<file path="src/rtl/id_hazard_unit.sv">
// ID-stage hazard controller: load-use stalls, branch wait/squash
// sequencing and a saturating bubble counter.
module id_hazard_unit #(
  parameter int BR_LAT = 2,
  parameter int CNT_W  = 16
) (
  input  logic             Clk,
  input  logic             Reset_n,
  input  logic [5:0]       Opcode_ID,
  input  logic [4:0]       Rs_ID,
  input  logic [4:0]       Rt_ID,
  input  logic             MemRead_EX,
  input  logic [4:0]       Rt_EX,
  input  logic             Branch_Taken_MEM,
  output logic             PCWrite,
  output logic             IF_ID_Write,
  output logic             IF_Flush,
  output logic             ID_Control_NOP,
  output logic             ID_EX_Flush,
  output logic [CNT_W-1:0] Stall_Count
);

  localparam logic [5:0] OP_RTYPE = 6'b000000;
  localparam logic [5:0] OP_LW    = 6'b100011;
  localparam logic [5:0] OP_SW    = 6'b101011;
  localparam logic [5:0] OP_BEQ   = 6'b000100;
  localparam logic [5:0] OP_JUMP  = 6'b000010;

  localparam logic [2:0] WAIT_INIT = 3'(BR_LAT - 1);

  typedef enum logic {
    RUN,
    BR_WAIT
  } state_t;

  state_t           state_q;
  state_t           state_d;
  logic [2:0]       wait_q;
  logic [2:0]       wait_d;
  logic [CNT_W-1:0] cnt_q;

  logic is_rtype;
  logic is_lw;
  logic is_sw;
  logic is_beq;
  logic is_jump;
  logic rs_used;
  logic rt_used;
  logic rs_hit;
  logic rt_hit;
  logic lu;
  logic bubble;

  assign is_rtype = (Opcode_ID == OP_RTYPE);
  assign is_lw    = (Opcode_ID == OP_LW);
  assign is_sw    = (Opcode_ID == OP_SW);
  assign is_beq   = (Opcode_ID == OP_BEQ);
  assign is_jump  = (Opcode_ID == OP_JUMP);

  assign rs_used = is_rtype | is_lw | is_sw | is_beq;
  assign rt_used = is_rtype | is_sw | is_beq;

  assign rs_hit = rs_used && (Rs_ID == Rt_EX);
  assign rt_hit = rt_used && (Rt_ID == Rt_EX);

  // r0 is hardwired, so a load "into" it never creates a dependency
  assign lu = MemRead_EX && (Rt_EX != 5'd0) && (rs_hit || rt_hit);

  always_ff @(posedge Clk or negedge Reset_n) begin
    if (!Reset_n) begin
      state_q <= RUN;
      wait_q  <= 3'd0;
    end else begin
      state_q <= state_d;
      wait_q  <= wait_d;
    end
  end

  always_comb begin
    state_d     = state_q;
    wait_d      = wait_q;
    PCWrite     = 1'b1;
    IF_ID_Write = 1'b1;
    IF_Flush    = 1'b0;
    bubble      = 1'b0;
    if (!Reset_n) begin
      state_d     = RUN;
      wait_d      = 3'd0;
      PCWrite     = 1'b0;
      IF_ID_Write = 1'b0;
      bubble      = 1'b1;
    end else begin
      unique case (state_q)
        RUN: begin
          if (lu) begin
            PCWrite     = 1'b0;
            IF_ID_Write = 1'b0;
            bubble      = 1'b1;
          end else if (is_jump) begin
            IF_Flush = 1'b1;
          end else if (is_beq) begin
            state_d = BR_WAIT;
            wait_d  = WAIT_INIT;
          end
        end
        BR_WAIT: begin
          if (wait_q != 3'd0) begin
            PCWrite     = 1'b0;
            IF_ID_Write = 1'b0;
            bubble      = 1'b1;
            wait_d      = wait_q - 3'd1;
          end else begin
            state_d = RUN;
            // taken: squash both the wrong-path fetch and the held ID slot
            if (Branch_Taken_MEM) begin
              IF_Flush = 1'b1;
              bubble   = 1'b1;
            end
          end
        end
        default: begin
          state_d = RUN;
          wait_d  = 3'd0;
        end
      endcase
    end
  end

  assign ID_Control_NOP = bubble;
  assign ID_EX_Flush    = bubble;

  always_ff @(posedge Clk or negedge Reset_n) begin
    if (!Reset_n) begin
      cnt_q <= '0;
    end else if (ID_EX_Flush && (cnt_q != '1)) begin
      cnt_q <= cnt_q + 1'b1;
    end
  end

  assign Stall_Count = cnt_q;

endmodule

</file>
<file path="config.mk">
export PLATFORM = ihp-sg13g2
export DESIGN_NAME = id_hazard_unit
export DESIGN_NICKNAME = d
export VERILOG_FILES = /design/src/rtl/id_hazard_unit.sv
export SDC_FILE = /design/constraint.sdc
export NUM_CORES = 1
export LEC_CHECK = 0
export ABC_AREA = 1
export BUFFER_PORTS_ARGS = -buffer_cell sg13g2_buf_1
export CORE_MARGIN = 24
export CORE_UTILIZATION = 40
export CTS_CLUSTER_DIAMETER = 100
export DETAILED_ROUTE_END_ITERATION = 8
export PLACE_DENSITY = 0.71
export SYNTH_ARGS = -nofsm -noshare
export SYNTH_HDL_FRONTEND = slang
export SYNTH_SLANG_ARGS = --single-unit
</file>
<file path="constraint.sdc">
create_clock -name Clk -period 2 [get_ports Clk]
set_clock_uncertainty 0.1 [all_clocks]
set_input_delay 0.4 -clock Clk [delete_from_list [all_inputs] [get_ports Clk]]
set_output_delay 0.4 -clock Clk [all_outputs]
set_load 0.01 [all_outputs]
</file>
==> results_dict.tcl, run 1 <==
set metrics [dict create \
    status "finished clean" \
    gpl.final_weighted_congestion 0.5184 \
    synth_seq_cells 20 \
    min_path_type "reg -> reg" \
    initial_core_util 0.4200 \
    nWellTaps 0 \
    grt_pass1_vias 1325 \
    crit_fanout 7 \
    grt_max_degree 9 \
    final_area_sq_um 2988 \
    io_pins 46 \
    start_kind "input port" \
    die_area_sq_um 16200 \
    synth_most_common_cell "nand2_1" \
    required_ps 1500 \
    cts_buffer_depth 2 \
    r2r_setup_slack_ps 250 \
    final_hold_viol_count 0 \
    drv_slew 0 \
    dr.pass1.iters 4 \
    pwr_density_cell_nw_per_um2 324.8 \
    reg2reg_from "Stall_Count[0]" \
    arrival_ps 1310 \
    synth_compound_area_frac 0.05051 \
    dp_hpwl_mm 4.107 \
    peakVddDrop_uv 9749 \
    finalSetupViolCount 0 \
    drt_iter0_markers 80 \
    fin_nets 269 \
    detail_route.wl_per_cell_um 19.80 \
    ys_top_cells_by_area "dfrbpq_1, nand2_2, nand3_1" \
    insertion_delay_ps 190 \
    synth_cells 183 \
    fmax_ghz 0.5534 \
    drtAntennaViolNets 0 \
    synthMuxAreaShare 0 \
    post-route-period-util 0.9036 \
    yosysUniqueCellTypes 21 \
    clock-root-buffer "buf_4" \
    antenna_found_initial 0 \
    min_to "Stall_Count[3]" \
    cts_hold_buf 0 \
    leakagePower_nw 198.2 \
    endpoint_kind "output pin" \
    synthTopCellsByCount "nand2_1, nand3_1, inv_1, nand2_2, dfrbpq_1" \
    placed_area_sq_um 2894 \
    yosysSeqAreaShare 0.3896 \
    cts_tree "built" \
    yosys_warnings 1 \
    area_delta_synth_final_pct 18.83 \
    clkTransAtPathRegs_ps 40 \
    cts_buffers 5 \
    die_y_um 127.3 \
    portBuffers 45 \
    htreeDepth 2 \
    path_class "in -> out" \
    grt_pass1_wl_mm 7.632 \
    synthFlopType "dfrbpq_1" \
    tns_ps 0 \
    netlist.area_leader.share 0.3896 \
    cap_violations 0 \
    post-cts-setup-buffers 0 \
    synth_xor_area_frac 0.1154 \
    fin_crit_ps 1807 \
    core_sq_um 5988 \
    slew_headroom 0.9178 \
    synth-simple-area-share 0.3644 \
    yosys.area.top_type "dfrbpq_1" \
    r2r_cells 11 \
    hold_path_depth 2 \
    num_vias 1244 \
    grt_overflow 0 \
    die_w_um 127.3 \
    worst_pin_slew_ps 206.1 \
    rows 20 \
    drc 0 \
    drive_above_1_share 0.1529 \
    diodes 0 \
    wl_mm 4.791 \
    fanout_violations 0 \
    avgSynthCellArea_sq_um 13.74 \
    synth_comb_area_leader "simple AND/OR/NAND/NOR gates" \
    grt_usage 0.04261 \
    cts.repair.resized 0 \
    hp-start "Stall_Count[3]" \
    vias_per_cell 5.140 \
    syn-num-nets 208 \
    r2r-end "Stall_Count[12]" \
    netlist_area_sq_um 2515 \
    power_w 0.0009707 \
    cts_sinks 20 \
    rsz0062_at_grt "false" \
]
==> flip-flops by register name, indices dropped and copies added, names as in the netlist <==
register     cells
Stall_Count     16
wait_q           3
state_q          1
==> layer usage <==
metal	part of all wire	wire length [um]	track usage
Metal5	0	0	0
Metal3	0.46	2210	0.07074
Metal4	0.0013	6	0
Metal2	0.54	2574	0.1032
==> critical path, cell delays in order <==
cell and delay [ps]:
buf_1 60, nor2_1 90, nand3_1 120, a21oi_1 100, nand2_1 60, nand2_1 40, nand2_1 60, nand2_1 50
nand2b_1 60, nand2_1 60, nor2b_2 70, inv_4 50, buf_2 90
==> stage by stage <==
| step | hold WS [ps] | worst slack (ps) | std cells | utilization |
|---|---|---|---|---|
| finish | 200.8 | 192.9 | 242 | 0.4991 |
| CTS | 203.2 | 77.85 | 242 | 0.4955 |
| global placement | 186.9 | 122.1 | 237 | 0.4833 |
| global route | 221.7 | 10.83 | 242 | 0.4991 |
| floorplan | 194.5 | 140.2 | 183 | - |
| detailed placement | 192.5 | 78.15 | 237 | 0.4833 |
==> where the power goes <==
group | total (W) | switching, W | internal [W]
combinational | 0.000166 | 0.0000882 | 0.0000779
sequential | 0.000628 | 0.0000318 | 0.000596
clock | 0.000177 | 0.0000848 | 0.0000918
total | 0.000971 | 0.000205 | 0.000766
==> cell type report <==
cell class,instances,area [sq um]
Fill cell,368,2999
Clock buffer,5,72.58
Timing Repair Buffer,60,457.2
Multi-Input combinational cell,134,1348
Sequential cell,20,979.8
Inverter,23,130.6
==> cell families after synthesis <==
family | Yosys count
buffers and inverters | 29
AO/OA/AOI/OAI | 14
AND/OR/NAND/NOR | 100
flip-flops | 20
XOR/XNOR | 20
==> worst max-delay path by stage <==
stage	startpoint	to	slack, ps	depth (start not counted)
2_1_floorplan	Opcode_ID[4]	ID_EX_Flush	140	13
5_1_grt	Opcode_ID[4]	ID_EX_Flush	10	13
3_3_place_gp	Rt_EX[3]	ID_EX_Flush	120	12
4_1_cts	Rt_EX[3]	ID_EX_Flush	80	12
3_5_place_dp	Rt_EX[3]	ID_EX_Flush	80	12
6_report	Opcode_ID[4]	ID_Control_NOP	190	13
==> cell usage in the layout (no fill, tap or decap), drive strengths merged <==
master / n
nor4: 2
nor2b: 5
nand2: 49
xnor2: 14
nand2b: 2
o21ai: 7
buf: 65
nand4: 3
nand3: 23
dfrbpq: 20
nor3: 7
xor2: 6
inv: 23
a21oi: 7
nor2: 7
and2: 2
(Power assumes the default switching activity.)
==> inputs of run 2 (changes only) <==
PLACE_DENSITY = 0.64   (was 0.71)
==> run 2 against run 1 <==
Compared with the run above:
- wire length up 1.2%
- sequential power about the same
- register-to-register slack better by 100 ps
- sequential share of layout area up 0.32 points
- clock power about the same
- die area unchanged
- hold slack about the same
- design area down 0.97%
- maximum frequency down 2.2%
- via count down 2.1%
- non-clock buffer count up 1
- combinational power about the same
- largest cell class unchanged
==> results_dict.tcl, run 2 (synthesized netlist as in run 1, its figures left out) <==
set metrics [dict create \
    status "finished clean" \
    drv_slew 0 \
    path_class "in -> out" \
    cts_sinks 20 \
    required_ps 1500 \
    cts_tree "built" \
    tns_ps 0 \
    finalSetupViolCount 0 \
    placed_area_sq_um 2865 \
    clockPowerShare 0.185 \
    dp_slack_ps 100.0 \
    r2r-end "Stall_Count[8]" \
    arrival_ps 1350 \
    cts_buffer_depth 2 \
    register_area_sq_um 979.8 \
    grt_max_degree 9 \
    post-route-period-util 0.9237 \
    insertion_delay_ps 190 \
    r2r_cells 11 \
    wl_mm 4.847 \
    fin_nets 270 \
    nWellTaps 0 \
    num_vias 1218 \
    clock-root-buffer "buf_4" \
    power_frac_seq 0.646 \
    portBuffers 45 \
    die_area_sq_um 16200 \
    fmax_ghz 0.5413 \
    largest_reg_flops 16 \
    clkTransAtPathRegs_ps 40 \
    antenna_found_initial 0 \
    initial_core_util 0.4200 \
    utilization 0.4942 \
    fin_ws_ps 152.6 \
    drive_above_1_share 0.1358 \
    grt_overflow 0 \
    final_common_cell "buf_1" \
    min_path_type "reg -> reg" \
    start_kind "input port" \
    cts.repair.resized 0 \
    detail_route.wl_per_cell_um 19.95 \
    swShare 0.2110 \
    drt_iter0_markers 41 \
    rows 20 \
    worst_pin_slew_ps 226.7 \
    pwr-share-comb 0.168 \
    core_sq_um 5988 \
    area_delta_synth_final_pct 17.68 \
    netSwitchingPower_w 0.0002044 \
    cp-startpoint "Rt_EX[3]" \
    hp-start "Stall_Count[3]" \
    io_pins 46 \
    multi_input_area_sq_um 1334 \
    vias_per_cell 5.012 \
    die_w_um 127.3 \
    final_area_sq_um 2959 \
    gpl.final_weighted_congestion 0.5642 \
    cp-endpoint "ID_Control_NOP" \
    drtAntennaViolNets 0 \
    grt_pass1_vias 1290 \
    fin_crit_ps 1847 \
    rsz0062_at_grt "false" \
    final_cell_mix "buf_1, nand2_1, nand3_1, inv_1, nand2_2" \
    slew_headroom 0.9096 \
    internal_power_w 0.0007639 \
    die_y_um 127.3 \
    pwr_density_cell_nw_per_um2 327.3 \
    fanout_violations 0 \
    cts_buffers 5 \
    endpoint_kind "output pin" \
    diodes 0 \
    dp_hpwl_mm 4.095 \
    nFillCells 375 \
    final_hold_viol_count 0 \
    reg2reg_from "Stall_Count[0]" \
    leakagePower_nw 198.5 \
    crit_fanout 6 \
    dr.pass1.iters 2 \
    cap_violations 0 \
    drc 0 \
    r2r_setup_slack_ps 350 \
    htreeDepth 2 \
    peakVddDrop_uv 2951 \
    grt_usage 0.04356 \
    grt_pass1_wl_mm 7.790 \
]
run 2: cell types whose count changed in the layout (fill, tap and decap cells not counted):
cell	previous run	this run
buf_1	56	59
buf_2	3	2
buf_8	1	0
inv_2	0	1
inv_4	1	0
nor2b_1	4	5
nor2b_2	1	0
nor4_1	1	2
nor4_2	1	0
run 2: how the worst min path moves through the flow:
stage                endpoint  depth (start not counted)
3_3_place_gp   Stall_Count[8]                          2
6_report       Stall_Count[3]                          2
3_5_place_dp   Stall_Count[3]                          2
2_1_floorplan       wait_q[1]                          2
5_1_grt        Stall_Count[3]                          2
4_1_cts        Stall_Count[3]                          2
run 2: cell type report:
class	instances	area share
clock buffers	5	0.02452
inverters	23	0.04292
flip-flops and latches	20	0.3311
repair buffers	61	0.1508
multi-input cells	134	0.4506
run 2: power groups by stage:
stage               clock network [W]  registers (W)  logic (W)
finish                       0.000180       0.000626   0.000163
global route                 0.000203       0.000631   0.000185
CTS                          0.000186       0.000626   0.000167
detailed placement                  0       0.000634   0.000166
global placement                    0       0.000633   0.000166
floorplan                           0       0.000639  0.0000962
run 2: worst max-delay path, stage by stage:
cell	delay (ps)
buf_1	90
nor4_1	170
nand2b_1	80
nand2_1	40
nor2_1	40
nand2_1	50
nand2_1	60
nand2b_1	50
nand2_1	60
nor2b_1	130
inv_2	80
buf_1	100
run 2: per-layer routing:
metal	GRT usage	wire length, um	part of all wire	vias to the layer above
Metal2	0.1076	2590	0.53	492
Metal4	0	31	0.0064	0
Metal5	0	0	0	-
Metal3	0.07074	2224	0.46	10
Metal1	-	-	-	716
run 2: what timing repair did:
| item | CTS | global route |
|---|---|---|
| setup endpoints to repair | 0 | 2 |
| endpoints found under the hold margin | 0 | 0 |
| setup buffers | 0 | 3 |
| hold buffers | 0 | 0 |
run 2: metrics by stage:
| step | hold slack [ps] | total power (W) | instances |
|---|---|---|---|
| 3_3_place_gp | 191.0 | 0.0007986 | 235 |
| 3_5_place_dp | 193.6 | 0.0007998 | 235 |
| 5_1_grt | 221.4 | 0.001018 | 243 |
| 2_1_floorplan | 194.5 | 0.0007352 | 183 |
| 6_report | 201.2 | 0.0009684 | 243 |
| 4_1_cts | 205.6 | 0.0009794 | 240 |
==> inputs of run 3 (changes only) <==
CORE_UTILIZATION = 50   (was 40)
PLACE_DENSITY = 0.77   (was 0.64)
==> run 3 against run 2 <==
Compared with the run above:
- first-iteration DRC count is 100% higher
- final cell count is 0.41% lower
- global-route usage is 0.74 points higher
- non-clock buffer count is 1 lower
- sequential share of layout area is 0.10 points lower
- register-to-register slack worse by 120 ps
- power is 0.13% lower
- design area is 0.31% higher
- clock-buffer cell count stayed put
- critical path depth stayed put
- critical path type unchanged
- critical endpoint is now ID_EX_Flush
==> results_dict.tcl, run 3 (synthesized netlist as in run 1, its figures left out) <==
set metrics [dict create \
    fin_crit_ps 1822 \
    cts_buffer_depth 2 \
    vias_per_cell 5.012 \
    antenna_found_initial 0 \
    final_cell_mix "buf_1, nand2_1, nand3_1, inv_1, nand2_2" \
    die_w_um 118.9 \
    hold_path_depth 2 \
    endpoint_kind "output pin" \
    clockPowerShare 0.181 \
    grt_overflow 0 \
    cts_tree "built" \
    path_class "in -> out" \
    power_frac_seq 0.650 \
    diodes 0 \
    worst_pin_slew_ps 219.0 \
    drtAntennaViolNets 0 \
    die_y_um 118.9 \
    start_kind "input port" \
    crit_fanout 7 \
    peakVddDrop_uv 2614 \
    status "finished clean" \
    register_area_sq_um 979.8 \
    die_area_sq_um 14140 \
    cts_buffers 5 \
    internal_power_w 0.0007647 \
    pwr_density_cell_nw_per_um2 325.8 \
    rows 18 \
    final_common_cell "buf_1" \
    htreeDepth 2 \
    min_path_type "reg -> reg" \
    cp_cell_sequence "buf_1, nor4_1, nand2b_1, nand2_1, nor2_1, nand2_1, nand2_1, nand2b_1, nand2_1, nor2b_2, inv_2, buf_1" \
    clock-root-buffer "buf_4" \
    leakagePower_nw 125.8 \
    holdWs_ps 197.4 \
    slew_headroom 0.9127 \
    cap_violations 0 \
    drive_above_1_share 0.1364 \
    largest_reg_flops 16 \
    netSwitchingPower_w 0.0002024 \
    portBuffers 45 \
    drt_iter0_markers 84 \
    area_delta_synth_final_pct 18.04 \
    fanout_violations 0 \
    nWellTaps 0 \
    finalSetupViolCount 0 \
    drc 0 \
    detail_route.wl_per_cell_um 19.59 \
    tns_ps 0 \
    power_w 0.0009672 \
    fin_nets 269 \
    multi_input_area_sq_um 1337 \
    clkTransAtPathRegs_ps 40 \
    final_hold_viol_count 0 \
    r2r_cells 11 \
    nFillCells 279 \
    dp_hpwl_mm 4.143 \
    grt_max_degree 9 \
    dp_slack_ps 95.18 \
    grt_pass1_vias 1313 \
    arrival_ps 1320 \
    grt_pass1_wl_mm 8.006 \
    dr.pass1.iters 4 \
    post-route-period-util 0.9109 \
    fmax_ghz 0.5489 \
    grt_usage 0.05100 \
    drv_slew 0 \
    swShare 0.2093 \
    critPathSlowestCell "nor4_1" \
    cpMostUsedCell "nand2_1" \
    utilization 0.6183 \
    cts_hold_buf 0 \
    wl_mm 4.741 \
    cts_sinks 20 \
    fin_ws_ps 178.2 \
    pwr-share-comb 0.169 \
    required_ps 1500 \
    rsz0062_at_grt "false" \
    crit_path_max_incr_delay_ps 170 \
    initial_core_util 0.5238 \
    io_pins 46 \
    gpl.final_weighted_congestion 0.5297 \
    core_sq_um 4801 \
    insertion_delay_ps 190 \
    num_vias 1213 \
]
-- run 3: changes by cell type in the layout (fill, tap and decap cells not counted), sizes merged --
cell  previous run  this run
buf             66        65
-- run 3: critical path: cells and delay by family --
kind | cells | cell delay [ps]
AND/OR/NAND/NOR | 9 | 660
buffers and inverters | 3 | 270
-- run 3: final timing paths --
kind,start,to,slack (ps)
setup / recovery,Rt_EX[3],ID_EX_Flush,180
hold / removal,Stall_Count[8],Stall_Count[8],200
setup reg to reg,Stall_Count[0],Stall_Count[1],230
hold reg to reg,Stall_Count[8],Stall_Count[8],200
max in group asynchronous,Reset_n,wait_q[1],970
min in group asynchronous,Reset_n,Stall_Count[2],540
-- run 3: final cells by class --
type,instances,area share
Timing Repair Buffer,60,0.1522
Sequential cell,20,0.3301
Clock buffer,5,0.02445
Inverter,23,0.04279
Multi-Input combinational cell,134,0.4505
-- run 3: repair_timing --
action,CTS,global route
endpoints found under the setup margin,0,2
resized for setup,0,1
setup buffers,0,0
-- run 3: power by group through the flow --
stage | sequential, W | combinational, W | clock [W]
after floorplan | 0.000639 | 0.0000962 | 0
after global placement | 0.000633 | 0.000165 | 0
after detailed placement | 0.000635 | 0.000168 | 0
after CTS | 0.000629 | 0.000169 | 0.000178
after global routing | 0.000633 | 0.000188 | 0.000198
final | 0.000628 | 0.000164 | 0.000175
-- run 3: stage by stage --
step | instance area [sq um] | instances
2_1_floorplan | 2515 | 183
3_3_place_gp | 2892 | 237
3_5_place_dp | 2892 | 237
4_1_cts | 2965 | 242
5_1_grt | 2968 | 242
6_report | 2968 | 242
-- run 3: per-layer routing --
layer | vias up | GRT usage | wire length, um
Metal5 | - | 0 | 0
Metal2 | 484 | 0.1330 | 2690
Metal4 | 0 | 0 | 35
Metal3 | 10 | 0.07759 | 2016
Metal1 | 719 | - | -
